Note: the PDK is modified. The flow below ran on ASAP7 with modified .lib files, in which the cells' delays, pin capacitances and power were randomly rescaled. The results are therefore not those of the original ASAP7. The other PDK files (.lef, .gds, wire RC) are unchanged.

## src/rtl/zcode_event_counter_if.sv

```systemverilog
// rtl/zcode_event_counter_if.sv - counter read port: level request, one-cycle ack with snapshot data
interface zcode_event_counter_if #(
    parameter int CNT_W = 8
);
    logic             rd_req;
    logic [1:0]       rd_sel;
    logic             rd_clr;
    logic             rd_ack;
    logic [CNT_W-1:0] rd_data;

    modport master (
        output rd_req,
        output rd_sel,
        output rd_clr,
        input  rd_ack,
        input  rd_data
    );

    modport slave (
        input  rd_req,
        input  rd_sel,
        input  rd_clr,
        output rd_ack,
        output rd_data
    );
endinterface

```

## src/rtl/zcode_event_counter.sv

```systemverilog
// rtl/zcode_event_counter.sv - saturating per-code and total tallies of detector codes {z1,z0} with req/ack readout
// Define ZCODE_EDGE_ONLY_EN to count a nonzero code only on the cycle it first appears.
module zcode_event_counter #(
    parameter int CNT_W = 8
) (
    input  logic                  clk,
    input  logic                  r,
    input  logic                  z1,
    input  logic                  z0,
    input  logic                  en,
    zcode_event_counter_if.slave  rd,
    output logic [1:0]            last_code,
    output logic                  ovf
);
    typedef enum logic [1:0] {S_IDLE, S_ACK, S_WAIT} state_t;

    state_t           state;
    logic [1:0]       zq;
    logic [CNT_W-1:0] cnt     [4];
    logic [CNT_W-1:0] cnt_nxt [4];
    logic [3:0]       hit;
    logic             evt;
    logic             accept;
    logic             ovf_set;

`ifdef ZCODE_EDGE_ONLY_EN
    logic [1:0]       zq_d;

    always_ff @(posedge clk or negedge r) begin
        if (!r) zq_d <= 2'b00;
        else    zq_d <= zq;
    end

    assign evt = en && (zq != 2'b00) && (zq != zq_d);
`else
    assign evt = en && (zq != 2'b00);
`endif

    assign accept    = (state == S_IDLE) && rd.rd_req;
    assign last_code = zq;

    // Slot 0 is the total; slots 1..3 are indexed directly by the registered code.
    always_comb begin
        hit     = 4'b0000;
        ovf_set = 1'b0;
        for (int i = 0; i < 4; i++) begin
            hit[i]     = evt && ((i == 0) || (zq == 2'(i)));
            cnt_nxt[i] = cnt[i];
            if (hit[i]) begin
                if (&cnt[i]) ovf_set    = 1'b1;
                else         cnt_nxt[i] = cnt[i] + CNT_W'(1);
            end
            // A clear racing an increment keeps the new event.
            if (accept && rd.rd_clr && (rd.rd_sel == 2'(i)))
                cnt_nxt[i] = hit[i] ? CNT_W'(1) : '0;
        end
    end

    always_ff @(posedge clk or negedge r) begin
        if (!r) begin
            zq         <= 2'b00;
            ovf        <= 1'b0;
            state      <= S_IDLE;
            rd.rd_ack  <= 1'b0;
            rd.rd_data <= '0;
            for (int i = 0; i < 4; i++) cnt[i] <= '0;
        end else begin
            zq  <= {z1, z0};
            ovf <= ovf | ovf_set;
            for (int i = 0; i < 4; i++) cnt[i] <= cnt_nxt[i];
            case (state)
                S_IDLE: begin
                    rd.rd_ack <= 1'b0;
                    if (rd.rd_req) begin
                        rd.rd_data <= cnt[rd.rd_sel];
                        rd.rd_ack  <= 1'b1;
                        state      <= S_ACK;
                    end
                end
                S_ACK: begin
                    rd.rd_ack <= 1'b0;
                    state     <= rd.rd_req ? S_WAIT : S_IDLE;
                end
                S_WAIT: begin
                    rd.rd_ack <= 1'b0;
                    if (!rd.rd_req) state <= S_IDLE;
                end
                default: begin
                    rd.rd_ack <= 1'b0;
                    state     <= S_IDLE;
                end
            endcase
        end
    end
endmodule

```

## src/flat_wrapper.sv

```systemverilog
// flat-port wrapper written by rule: the top's interface ports become plain ports
module zcode_event_counter_flat 
#(
    parameter int CNT_W = 8
)
  (clk, r, z1, z0, en, last_code, ovf, rd_rd_req, rd_rd_sel, rd_rd_clr, rd_rd_ack, rd_rd_data);
  zcode_event_counter_if #(.CNT_W(CNT_W)) rd_i ();
  input  logic clk;
  input  logic r;
  input  logic z1;
  input  logic z0;
  input  logic en;
  output logic [1:0] last_code;
  output logic ovf;
  input wire logic [$bits(rd_i.rd_req)-1:0] rd_rd_req;
  input wire logic [$bits(rd_i.rd_sel)-1:0] rd_rd_sel;
  input wire logic [$bits(rd_i.rd_clr)-1:0] rd_rd_clr;
  output wire logic [$bits(rd_i.rd_ack)-1:0] rd_rd_ack;
  output wire logic [$bits(rd_i.rd_data)-1:0] rd_rd_data;
  assign rd_i.rd_req = rd_rd_req;
  assign rd_i.rd_sel = rd_rd_sel;
  assign rd_i.rd_clr = rd_rd_clr;
  assign rd_rd_ack = rd_i.rd_ack;
  assign rd_rd_data = rd_i.rd_data;
  zcode_event_counter #(.CNT_W(CNT_W)) u_core (.clk(clk), .r(r), .z1(z1), .z0(z0), .en(en), .rd(rd_i), .last_code(last_code), .ovf(ovf));
endmodule
```

## config.mk

```make
export PLATFORM = asap7
export DESIGN_NAME = zcode_event_counter_flat
export DESIGN_NICKNAME = d
export VERILOG_FILES = /design/src/rtl/zcode_event_counter_if.sv /design/src/rtl/zcode_event_counter.sv /design/src/flat_wrapper.sv
export SDC_FILE = /design/constraint.sdc
export NUM_CORES = 1
export LEC_CHECK = 0
export ABC_AREA = 0
export ABC_CLOCK_PERIOD_IN_PS = 385
export BUFFER_PORTS_ARGS = -buffer_cell BUFx2_ASAP7_75t_R
export CAP_MARGIN = 20
export CORE_ASPECT_RATIO = 1.75
export CORE_MARGIN = 1.2
export CORE_UTILIZATION = 45
export CORNER = TC
export DETAILED_ROUTE_END_ITERATION = 10
export MAX_ROUTING_LAYER = M5
export PLACE_DENSITY_LB_ADDON = 0.08
export SYNTH_ARGS = -nofsm -noshare
export SYNTH_HDL_FRONTEND = slang
export SYNTH_SLANG_ARGS = --single-unit
export TC_NLDM_LIB_FILES = /design/modified/asap7sc7p5t_AO_RVT_TT_nldm_211120.lib /design/modified/asap7sc7p5t_INVBUF_RVT_TT_nldm_220122.lib /design/modified/asap7sc7p5t_OA_RVT_TT_nldm_211120.lib /design/modified/asap7sc7p5t_SIMPLE_RVT_TT_nldm_211120.lib /design/modified/asap7sc7p5t_SEQ_RVT_TT_nldm_220123.lib
export TNS_END_PERCENT = 50
```

## constraint.sdc

```tcl
# times in ps, capacitances in fF
create_clock -name clk -period 385 [get_ports clk]
set_input_delay 0 -clock clk [delete_from_list [all_inputs] [get_ports clk]]
set_output_delay 0 -clock clk [all_outputs]
set_load 0.5 [all_outputs]
```

## asap7_excerpts/config.mk

```make
# From asap7/config.mk (excerpt)
# The design's config.mk overrides what is set with ?=.
export DONT_USE_CELLS          = *x1p*_ASAP7* *xp*_ASAP7*
export DONT_USE_CELLS          += SDF* ICG*
export MIN_ROUTING_LAYER       ?= M2
export MIN_CLK_ROUTING_LAYER   ?= M4
export MAX_ROUTING_LAYER       ?= M7
```

## asap7_excerpts/tech.lef

```lef
# From asap7/lef/asap7_tech_1x_201209.lef (excerpt)
LAYER M2
  TYPE ROUTING ;
  DIRECTION HORIZONTAL ;
  WIDTH 0.018 ;
  PITCH 0.045 0.036 ;
END M2
LAYER M3
  TYPE ROUTING ;
  DIRECTION VERTICAL ;
  PITCH 0.036 ;
  WIDTH 0.018 ;
END M3
LAYER M4
  TYPE ROUTING ;
  DIRECTION HORIZONTAL ;
  PITCH 0.048 ;
  WIDTH 0.024 ;
END M4
LAYER M5
  TYPE ROUTING ;
  DIRECTION VERTICAL ;
  PITCH 0.048 ;
  WIDTH 0.024 ;
END M5
LAYER M6
  TYPE ROUTING ;
  DIRECTION HORIZONTAL ;
  PITCH 0.064 ;
  WIDTH 0.032 ;
END M6
LAYER M7
  TYPE ROUTING ;
  DIRECTION VERTICAL ;
  PITCH 0.064 ;
  WIDTH 0.032 ;
  TYPE ROUTING ;
  DIRECTION VERTICAL ;
END M7
# From asap7/lef/asap7sc7p5t_28_R_1x_220121a.lef (excerpt)
SITE asap7sc7p5t
  CLASS CORE ;
  SIZE 0.054 BY 0.270 ;
END asap7sc7p5t
```

## asap7_excerpts/setRC.tcl

```tcl
# From asap7/setRC.tcl (excerpt)
# Resistance in kohm and capacitance in fF, per um of wire. Final timing uses extracted values instead.
set_layer_rc -layer M2 -resistance 4.62311E-02 -capacitance 1.84542E-01
set_layer_rc -layer M3 -resistance 3.63251E-02 -capacitance 1.53955E-01
set_layer_rc -layer M4 -resistance 2.03083E-02 -capacitance 1.89434E-01
set_layer_rc -layer M5 -resistance 1.93005E-02 -capacitance 1.71593E-01
set_layer_rc -layer M6 -resistance 1.18619E-02 -capacitance 1.76146E-01
set_layer_rc -layer M7 -resistance 1.25311E-02 -capacitance 1.47030E-01
set_wire_rc -signal -resistance 3.23151E-02 -capacitance 1.73323E-01
set_wire_rc -clock -resistance 5.13971E-02 -capacitance 1.44549E-01
```

## asap7_excerpts/modified/cells.lib

```liberty
/* modified .lib: these are not the original PDK's values */
/* Excerpt of the modified library that the flow read. Cells: for some kinds of gate, the type with
   the most total area after synthesis. It also covers part of the worst setup path after synthesis.
   Some of that path's arcs have their delay table, with only the index points near the path's slews
   and loads. Of an arc's conditions, only those that set its delay on the path are kept. Further
   tables are examples, with their first few index points only. All files have the units and
   conditions of the first. Other cells, attributes and tables are omitted. */
/* /design/modified/asap7sc7p5t_AO_RVT_TT_nldm_211120.lib (modified) */
library (asap7sc7p5t_AO_RVT_TT_nldm_211120) {
  delay_model : table_lookup;
  capacitive_load_unit (1,ff);
  leakage_power_unit : "1pW";
  time_unit : "1ps";
  voltage_unit : "1V";
  input_threshold_pct_fall : 50;
  input_threshold_pct_rise : 50;
  nom_voltage : 0.7;
  output_threshold_pct_fall : 50;
  output_threshold_pct_rise : 50;
  slew_lower_threshold_pct_fall : 10;
  slew_lower_threshold_pct_rise : 10;
  slew_upper_threshold_pct_fall : 90;
  slew_upper_threshold_pct_rise : 90;
  lu_table_template (delay_template_7x7_x1) {
    variable_1 : input_net_transition;
    variable_2 : total_output_net_capacitance;
  }
  cell (AOI21x1_ASAP7_75t_R) {
    area : 0.11664;
    leakage_power () {
      value : 269.153;
    }
    pin (Y) {
      direction : output;
      function : "(!A1 * !B) + (!A2 * !B)";
      timing () {
        related_pin : "A1";
        timing_sense : negative_unate;
        timing_type : combinational;
        cell_rise (delay_template_7x7_x1) {
          index_1 ("5, 10");
          index_2 ("0.36, 0.72, 1.44");
          values ( \
            "10.9379, 12.9834, 16.9139", \
            "12.6075, 14.6336, 18.5875" \
          );
        }
      }
    }
    pin (A1) {
      direction : input;
      capacitance : 1.47965;
    }
    pin (A2) {
      direction : input;
      capacitance : 1.28117;
    }
    pin (B) {
      direction : input;
      capacitance : 1.50871;
    }
  }
}
/* /design/modified/asap7sc7p5t_INVBUF_RVT_TT_nldm_220122.lib (modified) */
library (asap7sc7p5t_INVBUF_RVT_TT_nldm_211120) {
  lu_table_template (delay_template_7x7_x1) {
    variable_1 : input_net_transition;
    variable_2 : total_output_net_capacitance;
  }
  cell (BUFx2_ASAP7_75t_R) {
    area : 0.0729;
    leakage_power () {
      value : 197.818;
    }
    pin (Y) {
      direction : output;
      function : "A";
      timing () {
        related_pin : "A";
        timing_sense : positive_unate;
        timing_type : combinational;
        cell_fall (delay_template_7x7_x1) {
          index_1 ("5, 10, 20, 40");
          index_2 ("2.88, 5.76");
          values ( \
            "25.8212, 32.1366", \
            "27.8696, 34.1857", \
            "32.1829, 38.4186", \
            "40.1059, 46.4468" \
          );
        }
      }
    }
    pin (A) {
      direction : input;
      capacitance : 0.502222;
    }
  }
  cell (INVx1_ASAP7_75t_R) {
    area : 0.04374;
    leakage_power () {
      value : 70.5991;
    }
    pin (Y) {
      direction : output;
      function : "!A";
      timing () {
        related_pin : "A";
        timing_sense : negative_unate;
        timing_type : combinational;
        cell_rise (delay_template_7x7_x1) {
          index_1 ("5, 10, 20");
          index_2 ("0.72, 1.44");
          values ( \
            "11.4659, 16.3365", \
            "14.4409, 19.2824", \
            "19.2447, 25.3459" \
          );
        }
      }
    }
    pin (A) {
      direction : input;
      capacitance : 0.588932;
    }
  }
}
/* /design/modified/asap7sc7p5t_OA_RVT_TT_nldm_211120.lib (modified) */
library (asap7sc7p5t_OA_RVT_TT_nldm_211120) {
  lu_table_template (delay_template_7x7_x1) {
    variable_1 : input_net_transition;
    variable_2 : total_output_net_capacitance;
  }
  cell (OA211x2_ASAP7_75t_R) {
    area : 0.11664;
    pin (Y) {
      direction : output;
      function : "(A1 * B * C) + (A2 * B * C)";
      timing () {
        related_pin : "B";
        timing_sense : positive_unate;
        timing_type : combinational;
        when : "(A1 * A2 * C)";
        cell_fall (delay_template_7x7_x1) {
          index_1 ("10, 20");
          index_2 ("1.44, 2.88, 5.76");
          values ( \
            "74.7759, 82.9825, 95.9546", \
            "81.4757, 89.6428, 102.703" \
          );
        }
      }
    }
    pin (A1) {
      direction : input;
      capacitance : 0.488092;
    }
    pin (A2) {
      direction : input;
      capacitance : 0.516908;
    }
    pin (B) {
      direction : input;
      capacitance : 0.393812;
    }
    pin (C) {
      direction : input;
      capacitance : 0.404454;
    }
  }
  cell (OA21x2_ASAP7_75t_R) {
    area : 0.10206;
    leakage_power () {
      value : 439.22;
    }
    pin (Y) {
      direction : output;
      function : "(A1 * B) + (A2 * B)";
    }
    pin (A1) {
      direction : input;
      capacitance : 0.554684;
    }
    pin (A2) {
      direction : input;
      capacitance : 0.584891;
    }
    pin (B) {
      direction : input;
      capacitance : 0.572654;
    }
  }
}
/* /design/modified/asap7sc7p5t_SIMPLE_RVT_TT_nldm_211120.lib (modified) */
library (asap7sc7p5t_SIMPLE_RVT_TT_nldm_211120) {
  lu_table_template (delay_template_7x7_x1) {
    variable_1 : input_net_transition;
    variable_2 : total_output_net_capacitance;
  }
  power_lut_template (power_template_7x7_x1) {
    variable_1 : input_transition_time;
    variable_2 : total_output_net_capacitance;
  }
  cell (AND3x1_ASAP7_75t_R) {
    area : 0.08748;
    leakage_power () {
      value : 237.794;
    }
    pin (Y) {
      direction : output;
      function : "(A * B * C)";
      timing () {
        related_pin : "A";
        timing_sense : positive_unate;
        timing_type : combinational;
        cell_rise (delay_template_7x7_x1) {
          index_1 ("5, 10");
          index_2 ("0.72, 1.44, 2.88");
          values ( \
            "30.0074, 35.1893, 44.0513", \
            "31.7826, 37.0293, 45.7895" \
          );
        }
      }
      internal_power () {
        related_pin : "C";
        rise_power (power_template_7x7_x1) {
          index_1 ("5, 10, 20");
          index_2 ("0.72, 1.44");
          values ( \
            "0.16057, 0.167574", \
            "0.15529, 0.161973", \
            "0.147506, 0.153569" \
          );
        }
      }
    }
    pin (A) {
      direction : input;
      capacitance : 0.825657;
    }
    pin (B) {
      direction : input;
      capacitance : 0.774221;
    }
    pin (C) {
      direction : input;
      capacitance : 0.773206;
    }
  }
  cell (NAND2x1_ASAP7_75t_R) {
    area : 0.08748;
    leakage_power () {
      value : 199.806;
    }
    pin (Y) {
      direction : output;
      function : "(!A) + (!B)";
      timing () {
        related_pin : "A";
        timing_sense : negative_unate;
        timing_type : combinational;
        cell_rise (delay_template_7x7_x1) {
          index_1 ("20, 40");
          index_2 ("0.72, 1.44");
          values ( \
            "18.4283, 21.9428", \
            "24.9579, 29.6248" \
          );
        }
      }
    }
    pin (A) {
      direction : input;
      capacitance : 1.38626;
    }
    pin (B) {
      direction : input;
      capacitance : 1.38646;
    }
  }
  cell (NOR2x1_ASAP7_75t_R) {
    area : 0.08748;
    leakage_power () {
      value : 154.278;
    }
    pin (Y) {
      direction : output;
      function : "(!A * !B)";
      timing () {
        related_pin : "A";
        timing_sense : negative_unate;
        timing_type : combinational;
        cell_rise (delay_template_7x7_x1) {
          index_1 ("5, 10, 20");
          index_2 ("0.72, 1.44");
          values ( \
            "19.277, 25.1044", \
            "22.4, 28.2734", \
            "27.3585, 33.8941" \
          );
        }
      }
    }
    pin (A) {
      direction : input;
      capacitance : 1.05143;
    }
    pin (B) {
      direction : input;
      capacitance : 1.06804;
    }
  }
  cell (OR3x1_ASAP7_75t_R) {
    area : 0.08748;
    leakage_power () {
      value : 139.289;
    }
    pin (Y) {
      direction : output;
      function : "(A) + (B) + (C)";
      internal_power () {
        related_pin : "C";
        rise_power (power_template_7x7_x1) {
          index_1 ("5, 10");
          index_2 ("0.72, 1.44, 2.88");
          values ( \
            "0.130408, 0.135864, 0.140571", \
            "0.1256, 0.130954, 0.136516" \
          );
        }
      }
    }
    pin (A) {
      direction : input;
      capacitance : 0.609254;
    }
    pin (B) {
      direction : input;
      capacitance : 0.569654;
    }
    pin (C) {
      direction : input;
      capacitance : 0.569948;
    }
  }
  cell (OR5x1_ASAP7_75t_R) {
    area : 0.11664;
    pin (Y) {
      direction : output;
      function : "(A) + (B) + (C) + (D) + (E)";
      timing () {
        related_pin : "B";
        timing_sense : positive_unate;
        timing_type : combinational;
        cell_fall (delay_template_7x7_x1) {
          index_1 ("40, 80, 160, 320");
          index_2 ("0.72, 1.44, 2.88");
          values ( \
            "57.9061, 63.3322, 72.0948", \
            "67.258, 72.9198, 82.0137", \
            "81.1915, 87.064, 96.1426", \
            "102.01, 108.356, 118.067" \
          );
        }
      }
      timing () {
        related_pin : "E";
        timing_sense : positive_unate;
        timing_type : combinational;
        cell_fall (delay_template_7x7_x1) {
          index_1 ("10, 20, 40, 80");
          index_2 ("0.72, 1.44, 2.88");
          values ( \
            "56.3014, 61.7717, 70.5876", \
            "58.5819, 64.0585, 72.8672", \
            "62.4909, 67.9841, 76.7803", \
            "68.356, 73.9508, 82.8699" \
          );
        }
      }
    }
    pin (A) {
      direction : input;
      capacitance : 0.532161;
    }
    pin (B) {
      direction : input;
      capacitance : 0.483757;
    }
    pin (C) {
      direction : input;
      capacitance : 0.482046;
    }
    pin (D) {
      direction : input;
      capacitance : 0.482695;
    }
    pin (E) {
      direction : input;
      capacitance : 0.521122;
    }
  }
  cell (TIEHIx1_ASAP7_75t_R) {
    area : 0.04374;
    leakage_power () {
      value : 2.05179;
    }
    pin (H) {
      direction : output;
      function : "1";
    }
  }
  cell (XOR2x2_ASAP7_75t_R) {
    area : 0.16038;
    leakage_power () {
      value : 552.771;
    }
    pin (Y) {
      direction : output;
      function : "(A * !B) + (!A * B)";
      timing () {
        related_pin : "A";
        timing_sense : positive_unate;
        timing_type : combinational;
        when : "!B";
        cell_rise (delay_template_7x7_x1) {
          index_1 ("5, 10, 20");
          index_2 ("1.44, 2.88");
          values ( \
            "30.4605, 35.6264", \
            "32.0556, 37.218", \
            "35.0133, 40.1517" \
          );
        }
      }
    }
    pin (A) {
      direction : input;
      capacitance : 1.29838;
    }
    pin (B) {
      direction : input;
      capacitance : 1.37056;
    }
  }
}
/* /design/modified/asap7sc7p5t_SEQ_RVT_TT_nldm_220123.lib (modified) */
library (asap7sc7p5t_SEQ_RVT_TT_nldm_220123) {
  lu_table_template (delay_template_7x7) {
    variable_1 : input_net_transition;
    variable_2 : total_output_net_capacitance;
  }
  power_lut_template (passive_power_template_7x1) {
    variable_1 : input_transition_time;
  }
  cell (DFFASRHQNx1_ASAP7_75t_R) {
    area : 0.37908;
    leakage_power () {
      value : 378.007;
    }
    pin (QN) {
      direction : output;
      function : "IQN";
      timing () {
        related_pin : "CLK";
        timing_sense : non_unate;
        timing_type : rising_edge;
        cell_fall (delay_template_7x7) {
          index_1 ("5, 10");
          index_2 ("1.44, 2.88, 5.76");
          values ( \
            "106.965, 123.678, 148.387", \
            "110.139, 126.86, 151.569" \
          );
        }
      }
    }
    pin (CLK) {
      direction : input;
      capacitance : 0.490673;
      internal_power () {
        when : "(!D * !RESETN * !SETN * !QN)";
        rise_power (passive_power_template_7x1) {
          index_1 ("5, 10, 20");
          values ( \
            "0.427222, 0.422573, 0.414765" \
          );
        }
      }
    }
    pin (D) {
      direction : input;
      capacitance : 0.59538;
    }
    pin (RESETN) {
      direction : input;
      capacitance : 0.784177;
    }
    pin (SETN) {
      direction : input;
      capacitance : 1.14422;
    }
    ff (IQN,IQNN) {
      clear : "!SETN";
      clocked_on : "CLK";
      next_state : "!D";
      preset : "!RESETN";
    }
  }
}
```

The following results are with the modified .lib, not the original.
==> The excerpt's cells in the synthesized netlist <==
{ "synth_cell_usage": {"columns": ["cell", "n", "total_area_um2"], "rows": [
  ["DFFASRHQNx1", 46, 17.438],
  ["AND3x1", 24, 2.100],
  ["OR3x1", 23, 2.012],
  ["INVx1", 36, 1.575],
  ["AOI21x1", 13, 1.516],
  ["NAND2x1", 15, 1.312],
  ["OA21x2", 12, 1.225],
  ["NOR2x1", 13, 1.137],
  ["OA211x2", 9, 1.050],
  ["BUFx2", 14, 1.021],
  ["OR5x1", 6, 0.700],
  ["XOR2x2", 1, 0.160],
  ["TIEHIx1", 1, 0.044],
  ["types not in the excerpt (23)", 87, 10.148],
  ["total", 300, 41.436]
]} }

==> Slew, load and delay along the worst setup path after synthesis <==
Ideal clock, no wire load.
{ "synth_path_start": {"kind": "reg2reg", "launch_clk_at_ps": 0.0} }
{ "synth_arcs": {"columns": ["cell", "pins", "edges", "in_slew_ps", "fanout", "output_load_fF", "cell_delay_ps", "out_arrival_ps"], "rows": [
  ["DFFASRHQNx1", "CLK->QN", "rise->fall", 0.0, 5, 3.98, 129.9, 129.9],
  ["OR5x1", "B->Y", "fall->fall", 83.0, 1, 0.50, 66.1, 196.0],
  ["BUFx2", "A->Y", "fall->fall", 19.1, 8, 5.29, 37.0, 233.0],
  ["OR5x1", "E->Y", "fall->fall", 26.7, 1, 0.39, 57.4, 290.3],
  ["OA211x2", "B->Y", "fall->fall", 16.6, 1, 1.34, 78.6, 369.0],
  ["NAND2x1", "A->Y", "fall->rise", 31.2, 1, 0.60, 21.4, 390.3]
]} }
{ "synth_path_end": {"arrival_ps": 390.3, "required_time_ps": 332.8, "path_slack_ps": -57.6} }

The following results are with the modified .lib, not the original.
==> results.md <==
* Maximum fanout along the worst path at 9
* First-pass GRT wire length at around 1600 µm
* Asr flop ratio synth at between 90% and 100%
* CTS tree: built
* Cell Chain, Critical Path: BUFx3, AND2x4, OA211x2, BUFx6f, AO21x1, OA211x2
* Slew HR at about two thirds
* Setup crit end kind: flip-flop
* # nets final at 467
* CP max-delay cell: DFFASRHQNx1
* Crit Path Class: flip-flop to flip-flop
* Post-DP Area at 52.94 µm²
* Run status: finished, violations left
* # IOs at 21
* Row count at 46
* Mapped Area at 41.44 µm²
* Max H-tree Level at 2
* Most numerous cell in the Yosys netlist: DFFASRHQNx1
* Critical path startpoint: u_core.last_code[1]$_DFF_PN0_
* Area contributors post-synth: DFFASRHQNx1, AND3x1, OR3x1, OR4x1, INVx1
* GP Congestion at 0.6315
* Synth warn at 1
* Iteration-0 DRC Markers at 87
* CTS Sinks at 46
* Mapped Cells at 300
* Final hold vios at 0
* Yosys cell types at 36
* CP dominant cell by count: OA211x2
* Die Wd at approximately 9.7 µm
* Final Max Tran Viols at 0
* Sequential area share after synthesis at a little over two fifths
* CTS Buf Count at 5
* Pin count of the biggest net entering global routing at 47
* Avg Cell Area, Syn at approximately 0.14 µm²
* Initial Util at ~46%
* Unrepaired setup endpoints after global routing: yes
* Ys flop type: DFFASRHQNx1
* Share of post-route cells with drive strength above 1 at about two fifths
* Failing checks: negative setup slack
* Design area at 56.24 µm²
* Final ANT Viol Nets at 0
* Hold Path Class: primary input to flip-flop
* Max incr delay on CP at around 110 ps
* IO Port Bufs at 20
* Total of max-cap violations at 0
* CP Launch Type: flip-flop
* Worst vdd ir at between 3 and 4 mV
* Setup ws final at -17.99 ps
* Min Tclk post-route at 403.0 ps
* Hold Crit Start: rd_rd_clr
* Drt drc at 0
* Power Density at approximately 13,000 nW/µm²
* Slew @ Worst Pin at about 110 ps
* Yosys top cell area share at a little over two fifths
* Leak pwr at between 70 and 80 nW
* N_diodes at 0
* Die area at 145.7 µm²
* Grt ovf at 0
* Worst skew pair latency at 71 ps
* Area Overhead vs Synth at 35.72%
* Clock slew at reported path FFs at around 34 ps
* Critical path required time at 447 ps
* DR vias at 3,422
* Final wirelength at 1001 µm
* GRT Util Overall at between 10% and 20%
* Tcrit/Tclk final at 104.7%
* Most frequent cells after synthesis: DFFASRHQNx1, INVx1, AND3x1, OR3x1, OR4x1
* Die Y at between 15 and 20 µm
* Synth area leader: DFFASRHQNx1
* Pre-Repair DR Iteration Count at 4
* Seq cells post-synth at 46
* Vias per cell at 6.211
* Average wire per standard cell at roughly 1.8 µm
* CTS Root Cell: BUFx4
* Half-perimeter wire length after placement at around 780 µm
* Peak Freq at around 2.5 GHz
* Core Box Area at 89.20 µm²
* DP Worst Slack at -22.43 ps
* FF-to-FF Start: u_core.last_code[1]$_DFF_PN0_
* Clk_skew at a little under 5 ps
* Clk buf depth at 2
* Arr. time, crit path at ~470 ps
* Vias in the first global route at ~3,300
* Final setup viols at 6
## area by class of cell
| class | count | area [µm²] |
|---|---|---|
| Tie cell | 46 | 2.012 |
| Sequential cell | 46 | 17.44 |
| Inverter | 41 | 1.954 |
| Tap cell | 92 | 2.683 |
| Fill cell | 518 | 32.97 |
| Timing Repair Buffer | 125 | 10.67 |
| Clock buffer | 8 | 0.9769 |
| Multi-Input combinational cell | 193 | 20.50 |
## path summary, 6_finish.rpt
kind                                                     to  slack [ps]  cells after the start
min                              u_core.cnt[25]$_DFFE_PN0P_           4                      4
max                              u_core.cnt[18]$_DFFE_PN0P_         -18                      6
max in group asynchronous        u_core.cnt[12]$_DFFE_PN0P_         320                      7
max reg2reg                      u_core.cnt[18]$_DFFE_PN0P_         -18                      6
min in group asynchronous  u_core.rd.rd_data[2]$_DFFE_PN0P_          17                      7
min reg2reg                u_core.rd.rd_data[1]$_DFFE_PN0P_         107                      1
## per-layer routing
| metal | track usage, % | routed length (µm) | up-vias | share of wire [%] |
|---|---|---|---|---|
| M3 | 21.25 | 595 | 149 | 59 |
| M7 | - | 0 | - | 0 |
| M5 | 2.623 | 26 | 0 | 2.6 |
| M4 | 1.534 | 60 | 19 | 6.0 |
| M2 | 16.04 | 319 | 1918 | 32 |
| M6 | - | 0 | 0 | 0 |
| M1 | - | - | 1336 | - |
## kinds of logic after synthesis
kind of cell,after synthesis,synth area share [%]
AND/OR/NAND/NOR,125,28.64
AO/OA/AOI/OAI,67,20.02
other,1,0.1056
XOR/XNOR,1,0.3871
flip-flops,46,42.08
buffers and inverters,60,8.761
## report_power, final
group          total [mW]  leakage [nW]  internal [mW]  switching [mW]
clock network       0.112          1.81         0.0641          0.0478
logic               0.316          61.2          0.180           0.136
registers           0.325          10.0          0.297          0.0274
total               0.753          73.0          0.542           0.211
## state kept, by name, summed over array words and instances, names as in the netlist
name / count
u_core.cnt: 32
u_core.last_code: 2
u_core.rd.rd_data: 8
u_core.ovf: 1
u_core.rd.rd_ack: 1
u_core.state: 2
## cell usage in the layout, fill, tap and decap left out, types with 3 or more instances in the layout
cell	n
BUFx3	82
BUFx2	40
OA21x2	12
OR2x2	7
AND3x1	24
INVx2	5
OAI21x1	4
TIEHIx1	46
OR5x1	6
OA211x2	9
OR3x1	23
AOI21x1	13
AO21x1	12
INVx1	34
AO31x2	4
BUFx4	5
DFFASRHQNx1	46
OR4x1	19
BUFx6f	3
NAND2x1	15
OA22x2	5
AND4x1	8
NOR2x1	11
## critical path, delay by kind of cell, from the launching register on
family | cells | cell delay (ps)
AO/OA/AOI/OAI | 3 | 178
flip-flops | 1 | 110
buffers and inverters | 2 | 74
AND/OR/NAND/NOR | 1 | 32
## per-stage QoR
step	hold WS, ps	setup TNS [ps]	power [mW]	instances	utilization, %
after CTS	0.1028	-40.07	0.7541	550	62.91
after floorplan	-38.94	-511.8	0.5330	345	-
after detailed placement	1.115	-141.3	0.6398	517	59.35
final	4.068	-44.41	0.7532	551	63.04
after global routing	1.590	-109.7	0.7728	551	63.04
after global placement	1.139	-112.4	0.6380	517	59.35
## repair_timing
action | CTS | global route
cloned | 0 | 0
pin swaps | 13 | 9
hold buffers | 18 | 1
endpoints found under the setup margin | 13 | 21
setup buffers | 7 | 1
hold endpoints to repair | 55 | 2
Power figures use the tool's default switching activity.
